$ cat src/rtl/tx_pkg.sv
// Shared transmitter definitions: coding-rate codes, encoder generator defaults
// and the convolutional encoder FSM state encoding.
package tx_pkg;

  typedef enum logic [1:0] {
    RATE_1_2 = 2'b00,
    RATE_2_3 = 2'b01,
    RATE_3_4 = 2'b10
  } rate_t;

  typedef enum logic [1:0] {
    ST_IDLE  = 2'b00,
    ST_RUN   = 2'b01,
    ST_DRAIN = 2'b10
  } enc_state_t;

  localparam logic [6:0] G0_DEFAULT = 7'o133;
  localparam logic [6:0] G1_DEFAULT = 7'o171;

  // The reserved code 2'b11 falls back to rate 1/2.
  function automatic rate_t decode_rate(input logic [1:0] code);
    case (code)
      2'b01:   decode_rate = RATE_2_3;
      2'b10:   decode_rate = RATE_3_4;
      default: decode_rate = RATE_1_2;
    endcase
  endfunction

  function automatic logic [1:0] last_phase(input rate_t r);
    case (r)
      RATE_2_3: last_phase = 2'd1;
      RATE_3_4: last_phase = 2'd2;
      default:  last_phase = 2'd0;
    endcase
  endfunction

endpackage

$ cat src/rtl/conv_shift_reg.sv
// Constraint-length-7 shift register producing the two mother-code bits
// for the bit currently being accepted.
module conv_shift_reg
  import tx_pkg::*;
#(
  parameter logic [6:0] G0 = G0_DEFAULT,
  parameter logic [6:0] G1 = G1_DEFAULT
) (
  input  logic Clock,
  input  logic Reset,
  input  logic clear,
  input  logic enable,
  input  logic din,
  output logic coded_a,
  output logic coded_b
);

  logic [5:0] s;
  logic [6:0] window;

  // Generator MSB is delay 0, so the window runs from the new bit down to s[5].
  assign window  = {din, s[0], s[1], s[2], s[3], s[4], s[5]};
  assign coded_a = ^(window & G0);
  assign coded_b = ^(window & G1);

  always_ff @(posedge Clock) begin
    if (!Reset) begin
      s <= '0;
    end else if (clear) begin
      s <= '0;
    end else if (enable) begin
      s <= {s[4:0], din};
    end
  end

endmodule

$ cat src/rtl/conv_encoder.sv
// Rate-1/2 K=7 convolutional encoder with 802.11a puncturing to 2/3 and 3/4,
// ready/valid on both sides with a two-bit output holding buffer.
//
// state    | meaning
// ST_IDLE  | no frame active, input blocked
// ST_RUN   | accepting input bits and emitting coded bits
// ST_DRAIN | last input taken, emptying the output buffer
module conv_encoder
  import tx_pkg::*;
#(
  parameter logic [6:0] G0 = G0_DEFAULT,
  parameter logic [6:0] G1 = G1_DEFAULT
) (
  input  logic       Clock,
  input  logic       Reset,
  input  logic       Start,
  input  logic [1:0] Rate,
  input  logic       In_Data,
  input  logic       In_Valid,
  input  logic       In_Last,
  output logic       In_Ready,
  output logic       Out_Data,
  output logic       Out_Valid,
  input  logic       Out_Ready,
  output logic       Done
);

  enc_state_t state;
  rate_t      rate_q;
  logic [1:0] phase;
  logic [1:0] obuf;
  logic [1:0] count;
  logic       done_q;

  logic       accept;
  logic       xfer;
  logic       coded_a;
  logic       coded_b;
  logic [1:0] q_bits;
  logic [1:0] q_cnt;

  conv_shift_reg #(
    .G0(G0),
    .G1(G1)
  ) u_shift_reg (
    .Clock  (Clock),
    .Reset  (Reset),
    .clear  (Start),
    .enable (accept),
    .din    (In_Data),
    .coded_a(coded_a),
    .coded_b(coded_b)
  );

  assign Out_Valid = (count != 2'd0);
  assign Out_Data  = obuf[0];
  assign Done      = done_q;
  assign In_Ready  = (state == ST_RUN) && !Start &&
                     ((count == 2'd0) || ((count == 2'd1) && Out_Ready));
  assign accept    = In_Valid && In_Ready;
  assign xfer      = Out_Valid && Out_Ready;

  // Puncturing: which coded bits survive for the current phase, head in bit 0.
  always_comb begin
    q_bits = {coded_b, coded_a};
    q_cnt  = 2'd2;
    case (rate_q)
      RATE_2_3: if (phase == 2'd1) q_cnt = 2'd1;
      RATE_3_4: begin
        if (phase == 2'd1) begin
          q_cnt = 2'd1;
        end else if (phase == 2'd2) begin
          q_bits = {1'b0, coded_b};
          q_cnt  = 2'd1;
        end
      end
      default: ;
    endcase
  end

  always_ff @(posedge Clock) begin
    if (!Reset) begin
      state  <= ST_IDLE;
      rate_q <= RATE_1_2;
      phase  <= 2'd0;
      obuf   <= 2'b00;
      count  <= 2'd0;
      done_q <= 1'b0;
    end else if (Start) begin
      state  <= ST_RUN;
      rate_q <= decode_rate(Rate);
      phase  <= 2'd0;
      obuf   <= 2'b00;
      count  <= 2'd0;
      done_q <= 1'b0;
    end else begin
      done_q <= 1'b0;
      if (accept) begin
        // In_Ready guarantees the buffer is empty after this cycle's transfer.
        obuf  <= q_bits;
        count <= q_cnt;
        phase <= (phase == last_phase(rate_q)) ? 2'd0 : phase + 2'd1;
        if (In_Last) state <= ST_DRAIN;
      end else if (xfer) begin
        obuf  <= {1'b0, obuf[1]};
        count <= count - 2'd1;
        if (state == ST_DRAIN && count == 2'd1) begin
          state  <= ST_IDLE;
          done_q <= 1'b1;
        end
      end
    end
  end

endmodule
$ cat config.mk
export PLATFORM = asap7
export DESIGN_NAME = conv_encoder
export DESIGN_NICKNAME = d
export VERILOG_FILES = /design/src/rtl/tx_pkg.sv /design/src/rtl/conv_shift_reg.sv /design/src/rtl/conv_encoder.sv
export SDC_FILE = /design/constraint.sdc
export NUM_CORES = 1
export LEC_CHECK = 0
export ABC_CLOCK_PERIOD_IN_PS = 193
export BUFFER_PORTS_ARGS = -buffer_cell BUFx4_ASAP7_75t_R
export CAP_MARGIN = 20
export CORE_ASPECT_RATIO = 0.6
export CORE_UTILIZATION = 30
export CORNER = BC
export DETAILED_ROUTE_END_ITERATION = 12
export GPL_TIMING_DRIVEN = 1
export PLACE_DENSITY = 0.58
export SLEW_MARGIN = 20
export SYNTH_ARGS = -nofsm -noshare
export SYNTH_HDL_FRONTEND = slang
export SYNTH_SLANG_ARGS = --single-unit
$ cat constraint.sdc
# times in ps, capacitances in fF
create_clock -name Clock -period 193 [get_ports Clock]
set_input_delay 19.3 -clock Clock [delete_from_list [all_inputs] [get_ports Clock]]
set_output_delay 19.3 -clock Clock [all_outputs]
set_load 5 [all_outputs]
==> impl_results.md, run 1 <==
* Post-Syn Area per Cell at between 0.1 and 0.15 µm²
* Comb pwr share at about 15%
* Die Area at roughly 76 µm²
* RR Startpoint: count[0]
* CTS Buffer Depth at 2
* Type of origin of the critical path: flip-flop
* Critical path arrival at roughly 150 ps
* Post-synthesis sequential area ratio at a little under two fifths
* Final period util at around nine tenths
* Final setup TNS at 0 ps
* DR WL/cell at approximately 1.5 µm
* Crit Reg-Reg Endpoint: phase[1]
* TritonCTS Buffers at 3
* Slew @ Worst Pin at 39.1 ps
* Flop2flop setup slack at 23 ps
* Power Density at roughly 16000 nW/µm²
* Pin count of the biggest net entering global routing at 17
* Worst-Skew Late Latency at 33 ps
* Leak at 10.5 nW
* Min cycle time layout at about 170 ps
* Worst Skew at between 2 and 3 ps
* GRT M4 Usage at 2.77%
* Area delta synth->final at 17.8%
* Worst Hold Class: in2reg
* Top area cells in the synthesized netlist: DFFHQNx1, XNOR2x2, OA211x2
* Inst Count DP at between 100 and 150
* FP Rows at 18
* Top cell type's share of synthesized area at 36.9%
* Cell Area, Synth at 13.4 µm²
* FMAX at between 5000 and 6000 MHz
* Post-DP HPWL at between 150 and 200 µm
* GRT Util Overall at under 10%
* Crit path from: count[0]
* Global-route wire length before repair at roughly 370 µm
* Syn Nets at 111
* CTS sink cnt at 17
* Non-Filler Instances at approximately 150
* RSZ-0062 raised after global routing: false
* R2R depth at 5
* Worst setup EP type: primary output
* CTS clk-pin slew, worst paths at around 23 ps
* Vias/cell at around 5.9
* Worst Hold Path Cells at 2
* GP Congestion at approximately 0.52
* Internal power at about 180 µW
* Library cells used by synthesis at 26
* Grt peak-use layer: M2
* Worst Path Required at between 150 and 200 ps
* Seq. cell area at ~5.0 µm²
* Top Ports at 13
* CTS root buf: BUFx2
* CP max FO at 4
* Sw frac at 25.7%
* # fillers at around 210
* Drt drc at 0
* Worst slew margin at slightly below 90%
* CTS tree: built
* Fin Hold WS at just under 8 ps
* Fraction of layout cells with a size suffix above 1 at 44.9%
* Total area of multi-input combinational cells at between 7 and 8 µm²
* Peak VDD IR at around 2.9 mV
* Antenna cell count at 0
* Initial Util at 32.2%
* Outcome: finished, final reports clean
* Hold_sp: Start
* Leading area contributor after synthesis: DFFHQNx1
* Ys Warns at 1
* Post-cts sizing count at 0
* IO Port Bufs at 12
* Initial DRC count at 31
* GRT overflow at 0
* Synthesized instance count at slightly above 100
* # setup viols final at 0
* Grt M2 use at under 10%
* Drt first pass iters at 2
* Max capacitance violation total at 0
* Synthesized flop and latch total at 17
* Clock power share at around 29%
* DR vias at about 920
* Routed Antenna Nets at 0
* Reg power frac at 55.9%
* Psw at 63.3 µW
* Final Hold Fails at 0
* Slew Limit Fails at 0
* Critical path type: reg2out
* Core area at about 42 µm²
* GR Util M3 at between 6 and 7%
* Die H at between 7 and 8 µm
* Routed WL at between 200 and 250 µm
* Die width at ~11 µm
* Nets at 128
* Worst Hold Path EP: state[0]
* H-tree Lvls at 1
* Vias in the first global route at 814
==> cell usage in the layout, fill, tap and decap left out, drive strengths merged <==
cell     n
BUF     19
DFFHQN  17
INV     16
NAND2   10
OA211    8
OA21     7
XNOR2    6
AND2     6
AND4     6
AND3     5
AO21     4
NOR2     3
OR3      3
XOR2     2
OR2      1
AND5     1
AOI21    1
OAI21    1
NOR3     1
AOI211   1
==> sequential cells by signal, summed over array words and instances, names as in the netlist <==
register,cells
Done,1
u_shift_reg.s,6
phase,2
state,2
obuf,2
rate_q,2
count,2
==> stage by stage <==
| stage | worst slack (ps) | power (mW) | area (µm²) | util (%) |
|---|---|---|---|---|
| 2_1_floorplan | 2.74 | 0.171 | 13.4 | - |
| 3_3_place_gp | 25.0 | 0.181 | 15.5 | 37.0 |
| 3_5_place_dp | 23.6 | 0.181 | 15.5 | 37.0 |
| 4_1_cts | 19.2 | 0.248 | 15.7 | 37.7 |
| 5_1_grt | 15.0 | 0.254 | 15.8 | 37.9 |
| 6_report | 19.3 | 0.247 | 15.8 | 37.9 |
==> final cells by class <==
| cell class | count | area share [%] |
|---|---|---|
| flip-flops and latches | 17 | 31.3 |
| multi-input cells | 66 | 46.5 |
| well taps | 36 | 6.64 |
| repair buffers | 15 | 9.31 |
| inverters | 16 | 4.42 |
| clock buffers | 4 | 1.84 |
==> worst max path at each step <==
stage               endpoint  slack, ps  cells after the start
CTS                 In_Ready         19                      3
detailed placement  phase[1]         24                      5
global route        In_Ready         15                      3
floorplan            obuf[1]          3                      6
global placement    phase[1]         25                      5
finish              In_Ready         19                      3
==> power groups by stage <==
stage | clock (mW) | combinational (mW) | sequential [mW]
finish | 0.0710 | 0.0377 | 0.138
global placement | 0 | 0.0371 | 0.143
CTS | 0.0724 | 0.0374 | 0.138
floorplan | 0 | 0.0278 | 0.143
global route | 0.0762 | 0.0394 | 0.138
detailed placement | 0 | 0.0372 | 0.143
==> cell usage after synthesis, drive strengths merged <==
cell,n
NOR3,1
AOI21,1
XOR2,2
AND4,6
OA211,8
DFFHQN,17
NOR2,3
OR2,1
AO21,4
XNOR2,6
OR3,3
AOI211,1
NAND2,10
AND2,6
INV,16
AND3,5
OA21,7
OAI21,1
BUF,3
AND5,1
==> cells by family after synthesis <==
kind of cell | Yosys count | share of synthesized area (%)
buf+inv | 19 | 8.36
flops | 17 | 36.9
compound gates | 22 | 18.0
simple gates | 36 | 27.1
xor+xnor | 8 | 9.55
==> per-layer routing <==
layer,part of all wire [%],wire [µm],vias to the layer above
M2,49,112,481
M1,-,-,373
M6,0,0,0
M5,3.1,7,0
M7,0,0,-
M3,38,86,52
M4,9.2,21,9
==> worst max-delay path, stage by stage (launching register included) <==
cell and delay, ps:
DFFHQNx1 42, OR2x2 18, AND5x2 35, BUFx4 25
==> timing repair <==
action,in CTS,in global routing
hold buffers,0,1
setup buffers,0,0
endpoints found under the hold margin,0,2
(Power assumes the default switching activity.)
==> run 2: changes to the inputs <==
Settings changed: CORE_ASPECT_RATIO 0.6 to not set, CORE_UTILIZATION 30 to 56, PLACE_DENSITY 0.58 to 0.88.
==> run 2 against run 1 <==
  * Largest cell class unchanged
  * Combinational power about the same
  * Register-to-register slack about the same
  * Clock skew increased by 1.0 ps
==> impl_results.md, run 2 (synthesis results as in run 1) <==
* Outcome: finished, final reports clean
* Drt first pass iters at 2 (unchanged)
* GP Congestion at 0.492 (-5.8%)
* Min cycle time layout at 174 ps (+0.367 ps)
* # setup viols final at 0 (unchanged)
* Drt drc at 0 (unchanged)
* CTS sink cnt at 17 (unchanged)
* Max reg flops at 6 (unchanged)
* Vias/cell at 6.05 (+1.8%)
* RR Startpoint: count[0]
* CTS Hold Buffers Added at 1 (+1)
* Slew @ Worst Pin at 40.2 ps (+1.15 ps)
* Fin area at 16.1 µm² (+1.9%)
* Worst setup EP type: primary output
* DR vias at 919 (+0.44%)
* Antenna cell count at 0 (unchanged)
* FMAX at 5750 MHz (-0.21%)
* CTS Buffer Depth at 2 (unchanged)
* Fraction of layout cells with a size suffix above 1 at 44.9% (unchanged)
* Routed WL at 204 µm (-11%)
* CP max FO at 4 (unchanged)
* CTS root buf: BUFx2
* CTS tree: built
* GRT overflow at 0 (unchanged)
* Pin count of the biggest net entering global routing at 17 (unchanged)
* Setup Fix Bufs, Post-CTS at 0 (unchanged)
* FP Rows at 17 (-1)
* Die H at 6.90 µm (-4.0%)
* Initial Util at 60.2% (+28 points)
* Final period util at 90.2% (+0.19 points)
* Slew Limit Fails at 0 (unchanged)
* Global-route wire length before repair at 349 µm (-6.2%)
* Peak VDD IR at 10.8 mV (+280%)
* Type of origin of the critical path: flip-flop
* Worst Hold Class: in2reg
* Crit path from: count[0]
* TritonCTS Buffers at 3 (unchanged)
* Core area at 22.3 µm² (-47%)
* Worst slew margin at 87.4% (-0.36 points)
* Leak at 11.0 nW (+3.9%)
* Post-cts sizing count at 0 (unchanged)
* IO Port Bufs at 12 (unchanged)
* H-tree Lvls at 1 (unchanged)
* CTS clk-pin slew, worst paths at 25 ps (+3 ps)
* # fillers at 109 (-47%)
* Flop2flop setup slack at 24 ps (about the same)
* Power Density at 19400 nW/µm² (+24%)
* Routed Antenna Nets at 0 (unchanged)
* Post-placement cell area at 15.4 µm² (-0.38%)
* Most frequent cells in the layout: DFFHQNx1, INVx1, BUFx4
* CP Capture Point: In_Ready
* Crit Reg-Reg Endpoint: obuf[0]
* Initial DRC count at 30 (-3.2%)
* GRT Util Overall at 5.61% (+1.6 points)
* Max capacitance violation total at 0 (unchanged)
* Die Area at 47.6 µm² (-38%)
* R2R depth at 5 (unchanged)
* Worst-Skew Late Latency at 34 ps (about the same)
* Die width at 6.90 µm (-35%)
* Worst Path Required at 174 ps (about the same)
* Critical path type: reg2out
* Worst Skew at 3.65 ps (+0.997 ps)
* Critical path arrival at 155 ps (about the same)
* Vias in the first global route at 862 (+5.9%)
* Final setup TNS at 0 ps (unchanged)
* Most common cell after layout, fill and taps aside: DFFHQNx1
* Final Hold Fails at 0 (unchanged)
* Top reg by flops: u_shift_reg.s
* Area delta synth->final at 20.1%
* Post-DP HPWL at 153 µm (-10%)
* Top Ports at 13 (unchanged)
* Fin Hold WS at 5.84 ps (-2.07 ps)
* Nets at 128 (unchanged)
* DR WL/cell at 1.34 µm (-9.3%)
* RSZ-0062 raised after global routing: false
-- run 2: per-layer routing --
layer	share of wire (%)	GRT usage (%)	routed length (µm)	up-vias
M1	-	-	-	373
M2	41	11.8	84	498
M7	0	0	0	-
M3	48	10.7	97	41
M5	2.0	1.58	4	0
M4	8.3	3.34	17	7
M6	0	0	0	0
-- run 2: metrics by stage --
stage / total power, mW / setup WS (ps) / cells / utilization, %
finish: 0.312 / 18.9 / 152 / 72.3
global route: 0.318 / 15.7 / 152 / 72.3
CTS: 0.312 / 19.2 / 152 / 72.3
detailed placement: 0.180 / 23.0 / 147 / 69.0
global placement: 0.180 / 24.9 / 147 / 69.0
floorplan: 0.171 / 2.74 / 102 / -
-- run 2: critical path: stages, from the launching register on --
cell,delay [ps]
DFFHQNx1,42
OR2x2,18
AND5x2,34
BUFx4,25
-- run 2: power breakdown --
group	internal (mW)	total (mW)	leakage (nW)	switching [mW]
sequential	0.135	0.138	2.79	0.00292
combinational	0.0206	0.0376	7.58	0.0170
clock	0.0897	0.136	0.587	0.0468
-- run 2: how the worst min path moves through the flow --
stage                from  cells past startpoint   endpoint  slack, ps
global route        Start                      2   state[0]          5
global placement    Reset                      2  rate_q[0]         39
CTS                 Start                      2   state[0]          6
detailed placement  Reset                      2   state[0]         39
finish              Start                      2   state[0]          6
floorplan           Reset                      1  rate_q[0]         20
-- run 2: layout make-up --
cell class / count / area [µm²] / area share [%]
clock buffer: 4 / 0.656 / 4.07
timing repair buffer: 15 / 1.47 / 9.13
multi-input combinational: 66 / 7.35 / 45.6
inverter: 16 / 0.700 / 4.34
tap: 34 / 0.991 / 6.15
sequential: 17 / 4.96 / 30.7
==> run 3: changes to the inputs <==
--- a/config.mk
+++ b/config.mk
@@ -10,2 +10,3 @@
 export CAP_MARGIN = 20
+export CORE_MARGIN = 1.2
 export CORE_UTILIZATION = 56
@@ -14,3 +15,3 @@
 export GPL_TIMING_DRIVEN = 1
-export PLACE_DENSITY = 0.88
+export PLACE_DENSITY = 0.76
 export SLEW_MARGIN = 20
--- a/constraint.sdc
+++ b/constraint.sdc
@@ -4,2 +4,2 @@
 set_output_delay 19.3 -clock Clock [all_outputs]
-set_load 5 [all_outputs]
+set_load 10 [all_outputs]
==> run 3 against run 2 <==
  * Register-to-register slack improved by 5 ps
  * Die area is 12% higher
  * Clock-buffer cell count unchanged
  * Largest power group unchanged
  * First-iteration DRC count decreased by 60%
  * Maximum frequency down 0.33%
  * Worst setup slack worse by 0.58 ps
  * Sequential power is essentially flat
==> impl_results.md, run 3 (synthesis results as in run 1) <==
* Outcome: finished, final reports clean
* CTS tree: built
* Routed wl M4 at 13 µm (-24%)
* Most common cell after layout, fill and taps aside: DFFHQNx1
* RSZ-0062 raised after global routing: false
* Most frequent cells in the layout: DFFHQNx1, INVx1, BUFx4
* IO Port Bufs at 12 (unchanged)
* Final Hold Fails at 0 (unchanged)
* Initial DRC count at 12 (-60%)
* GP Congestion at 0.508 (+3.3%)
* Type of origin of the critical path: flip-flop
* Routed WL at 204 µm (unchanged)
* Post-cts sizing count at 0 (unchanged)
* Die width at 7.30 µm (+5.8%)
* Slew @ Worst Pin at 42.9 ps (+2.65 ps)
* H-tree Lvls at 1 (unchanged)
* DRT M2 WL at 89 µm (+6.0%)
* CP max FO at 4 (unchanged)
* Worst Hold Class: in2reg
* Worst Path Required at 174 ps (about the same)
* CTS clk-pin slew, worst paths at 23 ps (-3 ps)
* Leak at 10.7 nW (-2.6%)
* Slew Limit Fails at 0 (unchanged)
* FMAX at 5730 MHz (-0.33%)
* Nets at 127 (-0.78%)
* Worst Skew at 2.20 ps (-1.46 ps)
* Global-route wire length before repair at 356 µm (+2.0%)
* Max capacitance violation total at 0 (unchanged)
* Setup Fix Bufs, Post-CTS at 0 (unchanged)
* Min cycle time layout at 175 ps (+0.580 ps)
* Antenna cell count at 0 (unchanged)
* Die H at 7.30 µm (+5.8%)
* Power Density at 17500 nW/µm² (-9.8%)
* M3 Wirelength at 93 µm (-4.1%)
* Fraction of layout cells with a size suffix above 1 at 44.4% (-0.47 points)
* Max reg flops at 6 (unchanged)
* Worst setup EP type: primary output
* GRT overflow at 0 (unchanged)
* CTS root buf: BUFx2
* Vias/cell at 5.85 (-3.2%)
* Die Area at 53.2 µm² (+12%)
* Drt first pass iters at 2 (unchanged)
* Post-DP HPWL at 157 µm (+2.7%)
* Peak VDD IR at 5.66 mV (-48%)
* Inst Count DP at 147 (unchanged)
* GRT Util Overall at 5.39% (-0.22 points)
* FP Rows at 17 (unchanged)
* Critical path type: reg2out
* CTS sink cnt at 17 (unchanged)
* Final setup TNS at 0 ps (unchanged)
* TritonCTS Buffers at 3 (unchanged)
* Routed Antenna Nets at 0 (unchanged)
* Pin count of the biggest net entering global routing at 17 (unchanged)
* Final period util at 90.5% (+0.30 points)
* # fillers at 128 (+17%)
* CTS Buffer Depth at 2 (unchanged)
* Top reg by flops: u_shift_reg.s
* Worst-Skew Late Latency at 33 ps (about the same)
* Vias in the first global route at 849 (-1.5%)
* Top Ports at 13 (unchanged)
* Critical path arrival at 155 ps (about the same)
* Core area at 22.1 µm² (-1.1%)
* Non-Filler Instances at 151 (-0.66%)
* Seq. cell area at 4.96 µm² (unchanged)
* Worst slew margin at 86.6% (-0.83 points)
* Initial Util at 60.9% (+0.67 points)
* Drt drc at 0 (unchanged)
* Total area of multi-input combinational cells at 7.35 µm² (unchanged)
* DR WL/cell at 1.35 µm (+0.66%)
* DR vias at 884 (-3.8%)
* CTS Hold Buffers Added at 0 (-1)
* Area delta synth->final at 18.0%
* # setup viols final at 0 (unchanged)
-- run 3: power by group --
| part | leakage [nW] | internal (mW) | switching, mW |
|---|---|---|---|
| Combinational | 7.52 | 0.0204 | 0.0184 |
| Clock | 0.359 | 0.0560 | 0.0442 |
| Sequential | 2.79 | 0.135 | 0.00277 |
-- run 3: critical path, stage by stage (launching register included) --
cell and delay [ps]:
DFFHQNx1 46, INVx1 11, AND5x2 34, BUFx4 29
-- run 3: routing by layer --
metal / GRT usage, % / part of all wire, % / vias up
M2: 11.7 / 44 / 475
M7: 0 / 0 / -
M4: 1.87 / 6.4 / 10
M1: - / - / 371
M6: 0 / 0 / 0
M5: 2.75 / 3.9 / 0
M3: 10.1 / 46 / 28
-- run 3: final timing paths --
kind,from,to,slack (ps),depth (start not counted)
worst max-delay path,state[0],In_Ready,18,3
worst min-delay path,Reset,state[0],1,2
worst max register to register,u_shift_reg.s[2],obuf[0],29,5
worst min register to register,count[1],count[1],48,1
-- run 3: layout make-up --
type	count	area share, %
Inverter	16	4.42
Sequential cell	17	31.3
Tap cell	34	6.26
Multi-Input combinational cell	66	46.4
Clock buffer	4	2.85
Timing Repair Buffer	14	8.83
-- run 3: through the flow --
stage / worst slack [ps] / area [µm²] / total power [mW] / hold slack [ps] / util (%)
global placement: 24.7 / 15.4 / 0.182 / 39.2 / 69.8
floorplan: 2.11 / 13.4 / 0.172 / 19.5 / -
global route: 14.4 / 15.8 / 0.283 / 0.484 / 71.8
finish: 18.4 / 15.8 / 0.277 / 1.35 / 71.8
detailed placement: 24.8 / 15.4 / 0.182 / 39.3 / 69.8
CTS: 18.6 / 15.8 / 0.277 / 1.21 / 71.8
